Note: the PDK is modified. The flow below ran on ASAP7 with modified .lib files, in which the cells' delays, pin capacitances and power were randomly rescaled. The results are therefore not those of the original ASAP7. The other PDK files (.lef, .gds, wire RC) are unchanged.

`src/rtl/seq_det_pkg.sv`:
```
// ============================================================================
// seq_det_pkg : shared types and helpers for the programmable sequence detector
// Revision    : 1.0
// ============================================================================
`default_nettype none

package seq_det_pkg;

  typedef enum logic [1:0] {
    ST_UNCFG = 2'd0,
    ST_FILL  = 2'd1,
    ST_RUN   = 2'd2
  } state_t;

  localparam int DEF_MAX_LEN = 8;

  function automatic int len_width(input int max_len);
    return $clog2(max_len + 1);
  endfunction

endpackage

`default_nettype wire

```
`src/rtl/sat_counter.sv`:
```
// ============================================================================
// sat_counter : saturating up-counter, synchronous clear has priority
// Revision    : 1.0
// ============================================================================
`default_nettype none

module sat_counter #(
  parameter int WIDTH = 16
) (
  input  logic             clk,
  input  logic             rst_n,
  input  logic             inc,
  input  logic             clr,
  output logic [WIDTH-1:0] count
);

  logic [WIDTH-1:0] r_count;

  always_ff @(posedge clk or negedge rst_n) begin
    if (!rst_n) begin
      r_count <= '0;
    end else if (clr) begin
      r_count <= '0;
    end else if (inc && (r_count != {WIDTH{1'b1}})) begin
      r_count <= r_count + WIDTH'(1);
    end
  end

  assign count = r_count;

endmodule

`default_nettype wire

```
`src/rtl/seq_detector_prog.sv`:
```
// ============================================================================
// seq_detector_prog : runtime-programmable serial bit-pattern detector
// Revision          : 1.0
// ============================================================================
`default_nettype none

module seq_detector_prog
  import seq_det_pkg::*;
#(
  parameter  int MAX_LEN = DEF_MAX_LEN,
  parameter  int CNT_W   = 16,
  localparam int LEN_W   = len_width(MAX_LEN)
) (
  input  logic               clk,
  input  logic               rst_n,
  input  logic               cfg_load,
  input  logic [MAX_LEN-1:0] cfg_pattern,
  input  logic [LEN_W-1:0]   cfg_len,
  input  logic               cfg_overlap,
  input  logic               in_valid,
  input  logic               in,
  input  logic               count_clr,
  output logic               detected,
  output logic [CNT_W-1:0]   match_count,
  output logic               cfg_err,
  output logic               armed
);

  state_t             r_state;
  state_t             w_state_next;
  logic [MAX_LEN-1:0] r_hist;
  logic [LEN_W-1:0]   r_fill;
  logic [MAX_LEN-1:0] r_pattern;
  logic [LEN_W-1:0]   r_len;
  logic               r_overlap;
  logic               r_detected;
  logic               r_cfg_err;

  logic [MAX_LEN-1:0] w_hist_next;
  logic [MAX_LEN-1:0] w_len_mask;
  logic [LEN_W:0]     w_fill_inc;
  logic               w_fill_ok;
  logic               w_cfg_valid;
  logic               w_shift;
  logic               w_match;

  assign w_hist_next = {r_hist[MAX_LEN-2:0], in};
  assign w_fill_inc  = {1'b0, r_fill} + (LEN_W+1)'(1);
  assign w_fill_ok   = (w_fill_inc >= {1'b0, r_len});
  assign w_cfg_valid = (cfg_len != '0) && (cfg_len <= LEN_W'(MAX_LEN));
  // A load in the same cycle as a valid bit discards that bit.
  assign w_shift     = in_valid && !cfg_load && (r_state != ST_UNCFG);

  always_comb begin
    w_len_mask = '0;
    for (int i = 0; i < MAX_LEN; i++) begin
      w_len_mask[i] = (i < int'(r_len));
    end
  end

  // State register
  always_ff @(posedge clk or negedge rst_n) begin
    if (!rst_n) begin
      r_state <= ST_UNCFG;
    end else begin
      r_state <= w_state_next;
    end
  end

  // Next-state logic
  always_comb begin
    w_state_next = r_state;
    if (cfg_load) begin
      w_state_next = w_cfg_valid ? ST_FILL : ST_UNCFG;
    end else if (w_shift) begin
      if (w_match) begin
        w_state_next = r_overlap ? ST_RUN : ST_FILL;
      end else if (w_fill_ok) begin
        w_state_next = ST_RUN;
      end
    end
  end

  // Output / match logic
  always_comb begin
    w_match = w_shift && w_fill_ok &&
              (((w_hist_next ^ r_pattern) & w_len_mask) == '0);
    armed   = (r_state != ST_UNCFG);
  end

  always_ff @(posedge clk or negedge rst_n) begin
    if (!rst_n) begin
      r_hist     <= '0;
      r_fill     <= '0;
      r_pattern  <= '0;
      r_len      <= '0;
      r_overlap  <= 1'b0;
      r_detected <= 1'b0;
      r_cfg_err  <= 1'b0;
    end else begin
      r_detected <= w_match;
      if (cfg_load) begin
        r_hist <= '0;
        r_fill <= '0;
        if (w_cfg_valid) begin
          r_pattern <= cfg_pattern;
          r_len     <= cfg_len;
          r_overlap <= cfg_overlap;
          r_cfg_err <= 1'b0;
        end else begin
          r_pattern <= '0;
          r_len     <= '0;
          r_overlap <= 1'b0;
          r_cfg_err <= 1'b1;
        end
      end else if (w_shift) begin
        r_hist <= w_hist_next;
        if (w_match && !r_overlap) begin
          r_fill <= '0;
        end else if (w_fill_ok) begin
          r_fill <= r_len;
        end else begin
          r_fill <= w_fill_inc[LEN_W-1:0];
        end
      end
    end
  end

  sat_counter #(
    .WIDTH (CNT_W)
  ) u_match_cnt (
    .clk   (clk),
    .rst_n (rst_n),
    .inc   (w_match),
    .clr   (count_clr),
    .count (match_count)
  );

  assign detected = r_detected;
  assign cfg_err  = r_cfg_err;

endmodule

`default_nettype wire

```
`config.mk`:
```
export PLATFORM = asap7
export DESIGN_NAME = seq_detector_prog
export DESIGN_NICKNAME = d
export VERILOG_FILES = /design/src/rtl/seq_det_pkg.sv /design/src/rtl/sat_counter.sv /design/src/rtl/seq_detector_prog.sv
export SDC_FILE = /design/constraint.sdc
export NUM_CORES = 1
export LEC_CHECK = 0
export BUFFER_PORTS_ARGS = -buffer_cell BUFx4_ASAP7_75t_R
export CAP_MARGIN = 20
export CORE_UTILIZATION = 55
export CORNER = TC
export DETAILED_ROUTE_END_ITERATION = 16
export GPL_TIMING_DRIVEN = 0
export HOLD_SLACK_MARGIN = 3.0
export PLACE_DENSITY = 0.78
export RECOVER_POWER = 50
export SYNTH_ARGS = -nofsm -noshare
export SYNTH_HDL_FRONTEND = slang
export SYNTH_SLANG_ARGS = --single-unit
export TC_NLDM_LIB_FILES = /design/modified/asap7sc7p5t_AO_RVT_TT_nldm_211120.lib /design/modified/asap7sc7p5t_INVBUF_RVT_TT_nldm_220122.lib /design/modified/asap7sc7p5t_OA_RVT_TT_nldm_211120.lib /design/modified/asap7sc7p5t_SIMPLE_RVT_TT_nldm_211120.lib /design/modified/asap7sc7p5t_SEQ_RVT_TT_nldm_220123.lib
```
`constraint.sdc`:
```
# times in ps, capacitances in fF
create_clock -name clk -period 1590 [get_ports clk]
set_clock_uncertainty 15 [all_clocks]
set_input_delay 79.5 -clock clk [delete_from_list [all_inputs] [get_ports clk]]
set_output_delay 79.5 -clock clk [all_outputs]
set_load 0.5 [all_outputs]
```
`asap7_excerpts/config.mk`:
```
# Excerpt of asap7/config.mk
# A value set with ?= is a default, which the design's own settings replace.
export DONT_USE_CELLS          = *x1p*_ASAP7* *xp*_ASAP7*
export DONT_USE_CELLS          += SDF* ICG*
export IO_PLACER_H             ?= M4
export IO_PLACER_V             ?= M5
export PLACE_DENSITY ?= 0.60
export MIN_ROUTING_LAYER       ?= M2
export MIN_CLK_ROUTING_LAYER   ?= M4
export MAX_ROUTING_LAYER       ?= M7
```
`asap7_excerpts/tech.lef`:
```
# Excerpt of asap7/lef/asap7_tech_1x_201209.lef
LAYER M1
  TYPE ROUTING ;
  DIRECTION VERTICAL ;
  PITCH 0.036 ;
  WIDTH 0.018 ;
END M1
LAYER M2
  TYPE ROUTING ;
  DIRECTION HORIZONTAL ;
  WIDTH 0.018 ;
  PITCH 0.045 0.036 ;
END M2
LAYER M3
  TYPE ROUTING ;
  DIRECTION VERTICAL ;
  PITCH 0.036 ;
  WIDTH 0.018 ;
END M3
LAYER M4
  TYPE ROUTING ;
  DIRECTION HORIZONTAL ;
  PITCH 0.048 ;
  WIDTH 0.024 ;
END M4
LAYER M5
  TYPE ROUTING ;
  DIRECTION VERTICAL ;
  PITCH 0.048 ;
  WIDTH 0.024 ;
END M5
LAYER M6
  TYPE ROUTING ;
  DIRECTION HORIZONTAL ;
  PITCH 0.064 ;
  WIDTH 0.032 ;
END M6
LAYER M7
  TYPE ROUTING ;
  DIRECTION VERTICAL ;
  PITCH 0.064 ;
  WIDTH 0.032 ;
  TYPE ROUTING ;
  DIRECTION VERTICAL ;
END M7
# Excerpt of asap7/lef/asap7sc7p5t_28_R_1x_220121a.lef
SITE asap7sc7p5t
  CLASS CORE ;
  SIZE 0.054 BY 0.270 ;
END asap7sc7p5t
```
`asap7_excerpts/setRC.tcl`:
```
# Excerpt of asap7/setRC.tcl
# Resistance in kohm and capacitance in fF, per um of wire. Final timing uses extracted values instead.
set_layer_rc -layer M2 -resistance 4.62311E-02 -capacitance 1.84542E-01
set_layer_rc -layer M3 -resistance 3.63251E-02 -capacitance 1.53955E-01
set_layer_rc -layer M4 -resistance 2.03083E-02 -capacitance 1.89434E-01
set_layer_rc -layer M5 -resistance 1.93005E-02 -capacitance 1.71593E-01
set_layer_rc -layer M6 -resistance 1.18619E-02 -capacitance 1.76146E-01
set_layer_rc -layer M7 -resistance 1.25311E-02 -capacitance 1.47030E-01
set_wire_rc -signal -resistance 3.23151E-02 -capacitance 1.73323E-01
set_wire_rc -clock -resistance 5.13971E-02 -capacitance 1.44549E-01
```
`asap7_excerpts/modified/cells.lib`:
```
/* modified .lib: these are not the original PDK's values */
/* An excerpt, not the whole library; the values are the modified ones that the flow read. Cells:
   for some kinds of gate, the type with the most instances after synthesis of run 1. It also covers
   part of the worst setup path after layout of run 1. Some of that path's arcs have their delay
   table, with only the index points near the path's slews and loads. The other tables are samples,
   cut to their first index points. Units and nominal conditions, the same in each file, are given
   once. Other cells, attributes and tables are omitted. */
/* /design/modified/asap7sc7p5t_AO_RVT_TT_nldm_211120.lib (modified) */
library (asap7sc7p5t_AO_RVT_TT_nldm_211120) {
  delay_model : table_lookup;
  capacitive_load_unit (1,ff);
  leakage_power_unit : "1pW";
  time_unit : "1ps";
  voltage_unit : "1V";
  nom_voltage : 0.7;
  lu_table_template (delay_template_7x7_x1) {
    variable_1 : input_net_transition;
    variable_2 : total_output_net_capacitance;
  }
  power_lut_template (power_template_7x7_x1) {
    variable_1 : input_transition_time;
    variable_2 : total_output_net_capacitance;
  }
  cell (AO21x1_ASAP7_75t_R) {
    area : 0.08748;
    leakage_power () {
      value : 93.4264;
    }
    pin (Y) {
      direction : output;
      function : "(A1 * A2) + (B)";
      max_capacitance : 46.08;
      timing () {
        related_pin : "A1";
        timing_sense : positive_unate;
        timing_type : combinational;
        cell_rise (delay_template_7x7_x1) {
          index_1 ("5, 10, 20");
          index_2 ("0.72, 1.44, 2.88");
          values ( \
            "23.3916, 27.9828, 36.3254", \
            "24.9459, 29.5349, 37.8699", \
            "27.801, 32.3948, 40.7467" \
          );
        }
      }
      internal_power () {
        related_pin : "B";
        when : "(!A1 * !A2)";
        rise_power (power_template_7x7_x1) {
          index_1 ("5, 10");
          index_2 ("0.72, 1.44, 2.88");
          values ( \
            "0.108147, 0.112485, 0.116036", \
            "0.103696, 0.107789, 0.11147" \
          );
        }
      }
    }
    pin (A1) {
      direction : input;
      capacitance : 0.633868;
    }
    pin (A2) {
      direction : input;
      capacitance : 0.649823;
    }
    pin (B) {
      direction : input;
      capacitance : 0.65064;
    }
  }
}
/* /design/modified/asap7sc7p5t_INVBUF_RVT_TT_nldm_220122.lib (modified) */
library (asap7sc7p5t_INVBUF_RVT_TT_nldm_211120) {
  lu_table_template (delay_template_7x7_x1) {
    variable_1 : input_net_transition;
    variable_2 : total_output_net_capacitance;
  }
  power_lut_template (power_template_7x7_x1) {
    variable_1 : input_transition_time;
    variable_2 : total_output_net_capacitance;
  }
  cell (BUFx2_ASAP7_75t_R) {
    area : 0.0729;
    leakage_power () {
      value : 99.591;
    }
    pin (Y) {
      direction : output;
      function : "A";
      max_capacitance : 92.16;
      timing () {
        related_pin : "A";
        timing_sense : positive_unate;
        timing_type : combinational;
        cell_rise (delay_template_7x7_x1) {
          index_1 ("5, 10");
          index_2 ("1.44, 2.88, 5.76");
          values ( \
            "25.5373, 30.5371, 39.5468", \
            "28.2179, 33.1127, 42.2875" \
          );
        }
      }
    }
    pin (A) {
      direction : input;
      capacitance : 0.571679;
    }
  }
  cell (INVx1_ASAP7_75t_R) {
    area : 0.04374;
    leakage_power () {
      value : 62.9253;
    }
    pin (Y) {
      direction : output;
      function : "!A";
      max_capacitance : 46.08;
      timing () {
        related_pin : "A";
        timing_sense : negative_unate;
        timing_type : combinational;
        cell_rise (delay_template_7x7_x1) {
          index_1 ("5, 10, 20");
          index_2 ("0.72, 1.44");
          values ( \
            "6.76901, 9.64443", \
            "8.52537, 11.3836", \
            "11.3613, 14.9632" \
          );
        }
      }
      internal_power () {
        related_pin : "A";
        rise_power (power_template_7x7_x1) {
          index_1 ("5, 10, 20");
          index_2 ("0.72, 1.44");
          values ( \
            "0.148323, 0.152204", \
            "0.141809, 0.14547", \
            "0.139525, 0.14184" \
          );
        }
      }
    }
    pin (A) {
      direction : input;
      capacitance : 0.613729;
    }
  }
}
/* /design/modified/asap7sc7p5t_OA_RVT_TT_nldm_211120.lib (modified) */
library (asap7sc7p5t_OA_RVT_TT_nldm_211120) {
  lu_table_template (delay_template_7x7_x1) {
    variable_1 : input_net_transition;
    variable_2 : total_output_net_capacitance;
  }
  cell (OAI22x1_ASAP7_75t_R) {
    area : 0.1458;
    leakage_power () {
      value : 146.034;
    }
    pin (Y) {
      direction : output;
      function : "(!A1 * !A2) + (!B1 * !B2)";
      max_capacitance : 46.08;
      timing () {
        related_pin : "A1";
        timing_sense : negative_unate;
        timing_type : combinational;
        cell_rise (delay_template_7x7_x1) {
          index_1 ("5, 10");
          index_2 ("0.72, 1.44, 2.88");
          values ( \
            "13.5246, 17.3963, 24.9559", \
            "15.1562, 19.0394, 26.6607" \
          );
        }
      }
    }
    pin (A1) {
      direction : input;
      capacitance : 1.02746;
    }
    pin (A2) {
      direction : input;
      capacitance : 1.15987;
    }
    pin (B1) {
      direction : input;
      capacitance : 0.939598;
    }
    pin (B2) {
      direction : input;
      capacitance : 1.07692;
    }
  }
}
/* /design/modified/asap7sc7p5t_SIMPLE_RVT_TT_nldm_211120.lib (modified) */
library (asap7sc7p5t_SIMPLE_RVT_TT_nldm_211120) {
  lu_table_template (delay_template_7x7_x1) {
    variable_1 : input_net_transition;
    variable_2 : total_output_net_capacitance;
  }
  cell (AND3x1_ASAP7_75t_R) {
    area : 0.08748;
    leakage_power () {
      value : 72.5472;
    }
    pin (Y) {
      direction : output;
      function : "(A * B * C)";
      max_capacitance : 46.08;
    }
    pin (A) {
      direction : input;
      capacitance : 0.483599;
    }
    pin (B) {
      direction : input;
      capacitance : 0.453472;
    }
    pin (C) {
      direction : input;
      capacitance : 0.452878;
    }
  }
  cell (AND3x2_ASAP7_75t_R) {
    area : 0.10206;
    pin (Y) {
      direction : output;
      function : "(A * B * C)";
      max_capacitance : 92.16;
      timing () {
        related_pin : "B";
        timing_sense : positive_unate;
        timing_type : combinational;
        cell_rise (delay_template_7x7_x1) {
          index_1 ("10, 20");
          index_2 ("1.44, 2.88, 5.76");
          values ( \
            "31.6749, 36.2866, 43.9402", \
            "34.205, 38.7971, 46.4439" \
          );
        }
      }
    }
    pin (A) {
      direction : input;
      capacitance : 0.484176;
    }
    pin (B) {
      direction : input;
      capacitance : 0.45166;
    }
    pin (C) {
      direction : input;
      capacitance : 0.478973;
    }
  }
  cell (MAJx2_ASAP7_75t_R) {
    area : 0.13122;
    leakage_power () {
      value : 171.078;
    }
    pin (Y) {
      direction : output;
      function : "(A * B) + (A * C) + (B * C)";
      max_capacitance : 92.16;
      timing () {
        related_pin : "A";
        timing_sense : positive_unate;
        timing_type : combinational;
        cell_rise (delay_template_7x7_x1) {
          index_1 ("5, 10");
          index_2 ("1.44, 2.88, 5.76");
          values ( \
            "28.5665, 33.6356, 42.2424", \
            "30.5111, 35.57, 44.1765" \
          );
        }
      }
    }
    pin (A) {
      direction : input;
      capacitance : 0.681285;
    }
    pin (B) {
      direction : input;
      capacitance : 1.28559;
    }
    pin (C) {
      direction : input;
      capacitance : 1.09327;
    }
  }
  cell (NAND2x1_ASAP7_75t_R) {
    area : 0.08748;
    leakage_power () {
      value : 105.833;
    }
    pin (Y) {
      direction : output;
      function : "(!A) + (!B)";
      max_capacitance : 46.08;
    }
    pin (A) {
      direction : input;
      capacitance : 1.00008;
    }
    pin (B) {
      direction : input;
      capacitance : 1.00023;
    }
  }
  cell (NAND2x2_ASAP7_75t_R) {
    area : 0.1458;
    pin (Y) {
      direction : output;
      function : "(!A) + (!B)";
      max_capacitance : 92.16;
      timing () {
        related_pin : "B";
        timing_sense : negative_unate;
        timing_type : combinational;
        cell_rise (delay_template_7x7_x1) {
          index_1 ("20, 40, 80, 160");
          index_2 ("2.88, 5.76");
          values ( \
            "19.4572, 26.2216", \
            "26.0434, 34.5944", \
            "35.5325, 47.0459", \
            "48.9261, 64.6615" \
          );
        }
      }
    }
    pin (A) {
      direction : input;
      capacitance : 1.94127;
    }
    pin (B) {
      direction : input;
      capacitance : 2.05992;
    }
  }
  cell (NOR2x1_ASAP7_75t_R) {
    area : 0.08748;
    leakage_power () {
      value : 46.7758;
    }
    pin (Y) {
      direction : output;
      function : "(!A * !B)";
      max_capacitance : 46.08;
      timing () {
        related_pin : "A";
        timing_sense : negative_unate;
        timing_type : combinational;
        cell_rise (delay_template_7x7_x1) {
          index_1 ("5, 10, 20");
          index_2 ("0.72, 1.44, 2.88");
          values ( \
            "16.9979, 22.1364, 32.2592", \
            "19.7518, 24.9308, 35.1062", \
            "24.124, 29.8869, 40.1169" \
          );
        }
      }
    }
    pin (A) {
      direction : input;
      capacitance : 1.09148;
    }
    pin (B) {
      direction : input;
      capacitance : 1.10873;
    }
  }
  cell (OR4x2_ASAP7_75t_R) {
    area : 0.11664;
    leakage_power () {
      value : 117.762;
    }
    pin (Y) {
      direction : output;
      function : "(A) + (B) + (C) + (D)";
      max_capacitance : 92.16;
      timing () {
        related_pin : "D";
        timing_sense : positive_unate;
        timing_type : combinational;
        cell_rise (delay_template_7x7_x1) {
          index_1 ("20, 40, 80");
          index_2 ("1.44, 2.88");
          values ( \
            "32.5794, 37.46", \
            "40.9621, 45.9487", \
            "52.1941, 57.2886" \
          );
        }
      }
    }
    pin (A) {
      direction : input;
      capacitance : 0.641792;
    }
    pin (B) {
      direction : input;
      capacitance : 0.595703;
    }
    pin (C) {
      direction : input;
      capacitance : 0.59219;
    }
    pin (D) {
      direction : input;
      capacitance : 0.610997;
    }
  }
  cell (OR5x1_ASAP7_75t_R) {
    area : 0.11664;
    pin (Y) {
      direction : output;
      function : "(A) + (B) + (C) + (D) + (E)";
      max_capacitance : 46.08;
      timing () {
        related_pin : "E";
        timing_sense : positive_unate;
        timing_type : combinational;
        cell_fall (delay_template_7x7_x1) {
          index_1 ("20, 40, 80");
          index_2 ("0.72, 1.44, 2.88");
          values ( \
            "71.6539, 78.3525, 89.1268", \
            "76.4352, 83.1541, 93.9131", \
            "83.609, 90.4523, 101.361" \
          );
        }
      }
    }
    pin (A) {
      direction : input;
      capacitance : 0.557994;
    }
    pin (B) {
      direction : input;
      capacitance : 0.50724;
    }
    pin (C) {
      direction : input;
      capacitance : 0.505446;
    }
    pin (D) {
      direction : input;
      capacitance : 0.506127;
    }
    pin (E) {
      direction : input;
      capacitance : 0.54642;
    }
  }
  cell (TIEHIx1_ASAP7_75t_R) {
    area : 0.04374;
    leakage_power () {
      value : 0.754076;
    }
    pin (H) {
      direction : output;
      function : "1";
    }
  }
  cell (XNOR2x2_ASAP7_75t_R) {
    area : 0.16038;
    leakage_power () {
      value : 210.518;
    }
    pin (Y) {
      direction : output;
      function : "(A * B) + (!A * !B)";
      max_capacitance : 92.16;
      timing () {
        related_pin : "A";
        timing_sense : positive_unate;
        timing_type : combinational;
        when : "B";
        cell_rise (delay_template_7x7_x1) {
          index_1 ("5, 10");
          index_2 ("1.44, 2.88, 5.76");
          values ( \
            "20.5566, 24.0258, 29.9835", \
            "21.6404, 25.1092, 31.0681" \
          );
        }
      }
    }
    pin (A) {
      direction : input;
      capacitance : 0.836483;
    }
    pin (B) {
      direction : input;
      capacitance : 0.808699;
    }
  }
}
/* /design/modified/asap7sc7p5t_SEQ_RVT_TT_nldm_220123.lib (modified) */
library (asap7sc7p5t_SEQ_RVT_TT_nldm_220123) {
  lu_table_template (delay_template_7x7) {
    variable_1 : input_net_transition;
    variable_2 : total_output_net_capacitance;
  }
  power_lut_template (passive_power_template_7x1) {
    variable_1 : input_transition_time;
  }
  cell (DFFASRHQNx1_ASAP7_75t_R) {
    area : 0.37908;
    leakage_power () {
      value : 282.784;
    }
    pin (QN) {
      direction : output;
      function : "IQN";
      max_capacitance : 46.08;
      timing () {
        related_pin : "CLK";
        timing_sense : non_unate;
        timing_type : rising_edge;
        cell_fall (delay_template_7x7) {
          index_1 ("20, 40, 80");
          index_2 ("1.44, 2.88, 5.76");
          values ( \
            "112.526, 128.705, 152.613", \
            "122.61, 138.794, 162.709", \
            "137.238, 153.427, 177.348" \
          );
        }
      }
    }
    pin (CLK) {
      direction : input;
      capacitance : 0.421238;
      internal_power () {
        when : "(!D * !RESETN * !SETN * !QN)";
        rise_power (passive_power_template_7x1) {
          index_1 ("5, 10");
          values ( \
            "0.301726, 0.298442" \
          );
        }
      }
    }
    pin (D) {
      direction : input;
      capacitance : 0.511128;
    }
    pin (RESETN) {
      direction : input;
      capacitance : 0.673209;
    }
    pin (SETN) {
      direction : input;
      capacitance : 0.9823;
    }
    ff (IQN,IQNN) {
      clear : "!SETN";
      clocked_on : "CLK";
      next_state : "!D";
      preset : "!RESETN";
    }
  }
}
```
The following results are with the modified .lib, not the original.
Use of the excerpt's cells after synthesis of run 1
{ "synth_cell_usage": {"columns": ["cell_type", "n", "total_area_um2"], "rows": [
  ["DFFASRHQNx1", 44, 16.680],
  ["INVx1", 40, 1.750],
  ["AO21x1", 22, 1.925],
  ["AND3x1", 19, 1.662],
  ["NAND2x1", 16, 1.400],
  ["BUFx2", 11, 0.802],
  ["OAI22x1", 10, 1.458],
  ["XNOR2x2", 7, 1.123],
  ["OR4x2", 6, 0.700],
  ["NOR2x1", 5, 0.437],
  ["AND3x2", 4, 0.408],
  ["NAND2x2", 1, 0.146],
  ["MAJx2", 1, 0.131],
  ["OR5x1", 1, 0.117],
  ["TIEHIx1", 1, 0.044],
  ["types not in the excerpt (24)", 69, 8.821],
  ["all cells", 257, 37.602]
]} }

Worst setup path after layout of run 1, arc by arc
Extracted parasitics: loads include the wires, and delays are computed at the effective capacitance, not at the whole load.
{ "layout_launch": {"path_type": "register -> register", "launch_clk_at_ps": 87.6} }
{ "layout_arcs": {"columns": ["cell_type", "arc", "edge_in_out", "input_wire_delay_ps", "in_slew_ps", "fanout", "load_fF", "arc_delay_ps", "out_arrival_ps"], "rows": [
  ["DFFASRHQNx1", "CLK->QN", "rise->fall", 0.0, 60.7, 4, 3.05, 147.6, 235.2],
  ["OR4x2", "D->Y", "fall->fall", 0.3, 70.7, 4, 4.02, 94.0, 329.5],
  ["OR5x1", "E->Y", "fall->fall", 0.8, 41.8, 3, 1.94, 87.2, 417.5],
  ["OR3x2", "B->Y", "fall->fall", 0.1, 39.3, 4, 3.63, 71.3, 488.9],
  ["OR4x2", "D->Y", "fall->fall", 0.6, 34.9, 10, 7.50, 98.2, 587.7],
  ["NAND2x2", "B->Y", "fall->rise", 0.5, 60.3, 6, 4.61, 36.8, 625.0],
  ["OR4x2", "D->Y", "rise->rise", 0.4, 42.7, 2, 1.73, 42.7, 668.1],
  ["AND3x2", "B->Y", "rise->rise", 0.1, 19.7, 1, 0.87, 32.3, 700.5]
]} }
{ "layout_capture": {"t_arrival_ps": 700.6, "required_time_ps": 1634.0, "path_slack_ps": 933.4} }

The following results are with the modified .lib, not the original.
==> results_dict.tcl, run 1 <==
set metrics [dict create \
    outcome "finished, final reports clean" \
    grt_usage_pct 8.69 \
    area_growth_pct 23.9 \
    dp_cells 396 \
    finalCritPeriodShare_pct 41.3 \
    cts_buffer_depth 2 \
    antenna_cells 0 \
    synth.distinct_cells 39 \
    slew_viol_final 0 \
    maxCapViolCount 0 \
    synth_cells 257 \
    wire_per_inst_um 1.78 \
    power_mw 0.0595 \
    via_per_inst 6.68 \
    cp-end-kind "flip-flop" \
    max_slew_margin_pct 26.6 \
    crit_fanout 10 \
    wl_m4_um 55 \
    drcViolationCount 0 \
    highest_layer "M5" \
    final_area_um2 46.6 \
    worst_pin_slew_ps 235 \
    ctsResizeCount 0 \
    numCtsBuffers 5 \
    cts.sinks 44 \
    synth-seq-cells 44 \
    power_leakage_nw 27.6 \
    cp.arrival_ps 701 \
    synth_area_um2 37.6 \
    vdd_ir_drop_max_v 0.000411 \
    crit_required_ps 1634 \
    num_io_pins 38 \
    multi_input_area_um2 18.2 \
    ys_seq_area_share_pct 44.4 \
    instances_no_fill 418 \
    yosys-top-cells-count "44 x DFFASRHQNx1, 40 x INVx1, 22 x AO21x1, 19 x AND3x1, 16 x NAND2x1" \
    worstSetupPathType "reg2reg" \
    synth.top_cell.area_share_pct 44.4 \
    placed_cell_area_um2 44.9 \
    fillCellCount 365 \
    h-tree-depth 2 \
    die_area_um2 105 \
    port_buffers 36 \
    hold_slack_ps 9.02 \
    vias 2794 \
    rows 30 \
    gp_congestion 0.553 \
    max_freq_mhz 1520 \
    grt_pass1_vias 2660 \
    cts_setup_buffers 0 \
    ctsHoldBuffers 15 \
    core_area_um2 66.5 \
    die_y_um 10.3 \
    dr.pass1.iters 4 \
    grt_pass1_wl_mm 1.21 \
    setup-violations-final 0 \
    start_util_pct 56.6 \
    hp-class "in2reg" \
    drt-total-wl_um 746 \
    yosysMostFrequentCell "DFFASRHQNx1" \
    cellPowerDensity_mw_per_mm2 1280 \
    dp_hpwl_um 532 \
    ff_latch_area_um2 16.7 \
    root_buffer "BUFx2" \
    wl_m2_um 303 \
    rsz0062_at_grt "false" \
    drtAntennaViolNets 0 \
    tns_ps 0 \
    period_needed_ps 657 \
    cts.clk_slew.worst_paths_ps 61 \
    final_hold_viol_count 0 \
    drt_iter0_markers 78 \
    fin_nets 377 \
    synth_area_leaders "DFFASRHQNx1 44%, AO21x1 5.1%, INVx1 4.7%" \
    grt_overflow 0 \
    syn-mean-instance-area_um2 0.146 \
    grt_max_degree 40 \
    clock_latency_ps 88 \
    die_x_um 10.3 \
    ys_async_sr_fraction_pct 100 \
    startpoint_type "flip-flop" \
    synthFlopType "DFFASRHQNx1" \
    synth_area_leader_cell "DFFASRHQNx1" \
    wl_m3_um 367 \
    drive_above_1_share_pct 33.2 \
    yosys_warnings 1 \
    cts_tree "built" \
]
state kept, by name, summed over array words and instances, names as in the netlist:
name / cells
r_pattern: 8
r_hist: 7
detected: 1
r_len: 4
r_overlap: 1
r_fill: 4
cfg_err: 1
u_match_cnt.count: 16
r_state: 2
final timing paths:
path | start | to | slack [ps] | cells after the start
max in group asynchronous | rst_n | cfg_err$_DFFE_PN0P_ | 1381 | 5
min in group asynchronous | rst_n | r_hist[6]$_DFFE_PN0P_ | 26 | 4
max reg2reg | u_match_cnt.count[0]$_DFFE_PN0P_ | u_match_cnt.count[9]$_DFFE_PN0P_ | 933 | 7
min | cfg_len[0] | r_len[0]$_DFFE_PN0P_ | 9 | 3
min reg2reg | r_hist[6]$_DFFE_PN0P_ | r_hist[6]$_DFFE_PN0P_ | 89 | 1
max | u_match_cnt.count[0]$_DFFE_PN0P_ | u_match_cnt.count[9]$_DFFE_PN0P_ | 933 | 7
report_power, final:
group | switching, mW | internal (mW) | leakage (nW)
Combinational | 0.00939 | 0.00915 | 20.7
Sequential | 0.00143 | 0.0245 | 6.41
Clock | 0.0101 | 0.00490 | 0.524
placed cells by master (no fill, tap or decap), drive strengths merged, types with 2 or more instances in the layout:
cell	Yosys	routed
AO31	4	4
OA21	9	9
AND5	4	4
AND4	3	3
OAI22	10	10
AO21	22	22
NAND2	17	17
AOI211	3	3
OR3	7	7
OR4	7	7
AND2	5	5
AND3	23	23
DFFASRHQN	44	44
AOI21	2	2
OAI21	3	3
TIEHI	1	44
XOR2	2	2
BUF	12	69
INV	40	41
OR2	2	2
AO32	2	2
OA22	2	2
AO22	9	9
NOR2	5	5
XNOR2	7	7
NAND3	4	4
OA211	2	2
layout make-up:
class,count,share of cell area [%]
clock buffer,6,1.10
multi-input combinational,160,39.1
timing repair buffer,51,10.2
sequential,44,35.8
buffer,12,1.91
tap,60,3.75
clock inverter,1,0.188
inverter,40,3.75
tie,44,4.13
routing by layer:
metal  vias to the layer above  track usage (%)
M5                           0             2.45
M3                         148             17.5
M7                           -                0
M6                           0                0
M1                        1055                -
M4                          27             2.21
M2                        1564             20.3
metrics by stage:
step                      util (%)  setup slack, ps
after floorplan                  -              994
after global placement        67.5              956
after detailed placement      67.5              957
after CTS                     70.1              942
after global routing          70.1              921
final                         70.1              933
kinds of logic after synthesis:
family / after synthesis / synth area share, %
AOI/OAI and AO/OA: 72 / 24.0
xor gates and xnor gates: 9 / 3.84
buffers and inverters: 52 / 7.02
other: 1 / 0.116
and+or+nand+nor: 78 / 20.3
adders and majority gates: 1 / 0.349
DFF: 44 / 44.4
worst max-delay path: stages (launching register included):
cell         delay [ps]
DFFASRHQNx1         148
OR4x2                94
OR5x1                87
OR3x2                71
OR4x2                98
NAND2x2              37
OR4x2                43
AND3x2               32
Note: power is estimated with default switching activity, not from simulation.
==> run 2: changes to the inputs <==
Settings changed: ABC_AREA set to 1, CORE_UTILIZATION 55 to 53.
Clock period 1590 ps to 580 ps, I/O delays scaled along.
The following results are with the modified .lib, not the original.
==> run 2 against run 1 <==
  * Area after synthesis increased by 10%
  * Total power increased to 2.9 times the previous value
  * Register-to-register slack got worse by 910 ps
  * Die area increased by 12%
  * Utilization increased by 0.33 points
  * Global-route usage decreased by 0.19 points
  * Critical path depth increased by 5
  * Worst setup slack got worse by 910 ps
  * Clock power increased to 2.9 times the previous value
  * Critical endpoint is now u_match_cnt.count[13]$_DFFE_PN0P_
==> results_dict.tcl, run 2 <==
set metrics [dict create \
    synth.distinct_cells 29 \
    grt_max_degree 45 \
    grt_usage_pct 8.51 \
    tns_ps 0 \
    num_io_pins 38 \
    core_area_um2 76.0 \
    ff_latch_area_um2 16.7 \
    max_slew_margin_pct 15.6 \
    placed_cell_area_um2 49.0 \
    yosysMostFrequentCell "NAND2x1" \
    die_area_um2 118 \
    multi_input_area_um2 21.1 \
    wl_m2_um 303 \
    worst_pin_slew_ps 270 \
    crit_fanout 10 \
    largest_reg_flops 16 \
    grt_util_m4_pct 2.11 \
    port_buffers 36 \
    drcViolationCount 0 \
    outcome "finished, final reports clean" \
    drive_above_1_share_pct 37.6 \
    yosys-top-cells-count "56 x NAND2x1, 44 x DFFASRHQNx1, 38 x INVx1, 21 x AND2x2, 19 x AO22x1" \
    cellPowerDensity_mw_per_mm2 3180 \
    hold_depth 6 \
    pre_cts_ws_ps 35.2 \
    area_growth_pct 28.9 \
    worstSetupPathType "reg2reg" \
    root_buffer "BUFx2" \
    via_per_inst 5.98 \
    cts.clk_slew.worst_paths_ps 65 \
    synth.top_cell.area_share_pct 40.2 \
    die_x_um 10.9 \
    fillCellCount 428 \
    wl_m3_um 396 \
    r2r-start "r_fill[1]$_DFFE_PN0P_" \
    layout_commonest_cell "BUFx2" \
    slew_viol_final 0 \
    synth_cells 301 \
    antenna_cells 0 \
    maxCapViolCount 0 \
    numCtsBuffers 5 \
    hp-class "in2reg" \
    drt_iter0_markers 42 \
    cp.arrival_ps 598 \
    grt_overflow 0 \
    use_m2_pct 19.5 \
    wl_m4_um 61 \
    cts_buffer_depth 2 \
    final_hold_viol_count 0 \
    fin_nets 460 \
    power_leakage_nw 37.3 \
    rsz0062_at_grt "false" \
    cts.sinks 44 \
    synth_area_leaders "DFFASRHQNx1 40%, NAND2x1 12%, NAND3x1 6.9%" \
    synth_area_leader_cell "DFFASRHQNx1" \
    setup-violations-final 0 \
    rows 32 \
    gr-usage-m3_pct 17.3 \
    vdd_ir_drop_max_v 0.000933 \
    synth-seq-cells 44 \
    yosys_warnings 1 \
    dr.pass1.iters 3 \
    ys_async_sr_fraction_pct 100 \
    synth_area_um2 41.5 \
    busiest_layer "M2" \
    max_freq_mhz 1810 \
    crit_required_ps 625 \
    cts_tree "built" \
    drt-total-wl_um 786 \
    synthFlopType "DFFASRHQNx1" \
    wire_per_inst_um 1.55 \
    fin_ws_ps 27.1 \
    power_mw 0.170 \
    grt_pass1_wl_mm 1.34 \
    syn-mean-instance-area_um2 0.138 \
    layout_common_cells "60 x BUFx2, 56 x NAND2x1, 44 x DFFASRHQNx1, 44 x TIEHIx1, 38 x INVx1" \
    clock_latency_ps 89 \
    hp-start "in_valid" \
    gp_congestion 0.540 \
    ys_seq_area_share_pct 40.2 \
    h-tree-depth 2 \
    crit_start "r_fill[1]$_DFFE_PN0P_" \
    grt_pass1_vias 2940 \
    drtAntennaViolNets 0 \
    dp_hpwl_um 544 \
    die_y_um 10.9 \
    hold_slack_ps 6.29 \
    finalCritPeriodShare_pct 95.3 \
    cp-end-kind "flip-flop" \
    vias 3027 \
    startpoint_type "flip-flop" \
    worst-r2r-cell-count 12 \
    period_needed_ps 553 \
    start_util_pct 54.6 \
    final_area_um2 53.6 \
]
==> run 2: worst max-delay path, cell delays in order (launching register included) <==
cell and delay, ps:
DFFASRHQNx1 158, INVx4 21, NAND2x2 18, INVx1 13, NAND2x1 15, NAND2x1 23, OAI21x1 21, OAI21x1 47
NAND3x1 31, OAI21x1 47, BUFx3 66, NAND2x1 27, NAND2x2 16
==> run 2: area by class of cell <==
| type | instances | area share (%) |
|---|---|---|
| Inverter | 54 | 4.93 |
| Sequential cell | 44 | 31.1 |
| Tap cell | 64 | 3.48 |
| Tie cell | 44 | 3.59 |
| Clock buffer | 5 | 0.681 |
| Timing Repair Buffer | 90 | 14.3 |
| Multi-Input combinational cell | 193 | 39.4 |
| Buffer | 9 | 2.04 |
| Clock inverter | 3 | 0.490 |
==> run 2: kinds of logic (layout without fill, tap and decap cells) <==
family	Yosys count	after routing	synth area share, %
other	1	44	0.105
buffers and inverters	63	161	8.99
adders and majority gates	1	1	0.316
DFF	44	44	40.2
xor gates and xnor gates	12	12	4.63
AOI/OAI and AO/OA	57	57	16.0
and+or+nand+nor	123	123	29.8
==> run 2: worst paths after layout <==
| path | to | slack, ps |
|---|---|---|
| max in group asynchronous | u_match_cnt.count[7]$_DFFE_PN0P_ | 430 |
| setup reg to reg | u_match_cnt.count[13]$_DFFE_PN0P_ | 27 |
| hold / removal | r_fill[2]$_DFFE_PN0P_ | 6 |
| setup / recovery | u_match_cnt.count[13]$_DFFE_PN0P_ | 27 |
| min in group asynchronous | r_fill[1]$_DFFE_PN0P_ | 40 |
| hold reg to reg | r_state[1]$_DFFE_PN0P_ | 90 |
==> run 2: per-layer routing <==
| metal | vias up | share of wire [%] |
|---|---|---|
| M4 | 31 | 7.8 |
| M3 | 149 | 50 |
| M5 | 0 | 3.1 |
| M2 | 1652 | 39 |
| M6 | 0 | 0 |
| M1 | 1195 | - |
| M7 | - | 0 |
==> run 2: stage by stage <==
step                util, %  cells
finish                 70.4    506
global route           70.4    506
CTS                    70.3    504
detailed placement     64.4    444
global placement       64.4    444
floorplan                 -    344
==> run 2: power by group <==
group | total [mW] | internal (mW) | switching (mW)
Sequential | 0.0721 | 0.0682 | 0.00390
Combinational | 0.0554 | 0.0283 | 0.0271
Clock | 0.0429 | 0.0119 | 0.0310
==> run 2: timing repair <==
action,in CTS,in global routing
setup buffers,0,2
endpoints found under the hold margin,78,0
hold buffers,52,0
endpoints found under the setup margin,0,2
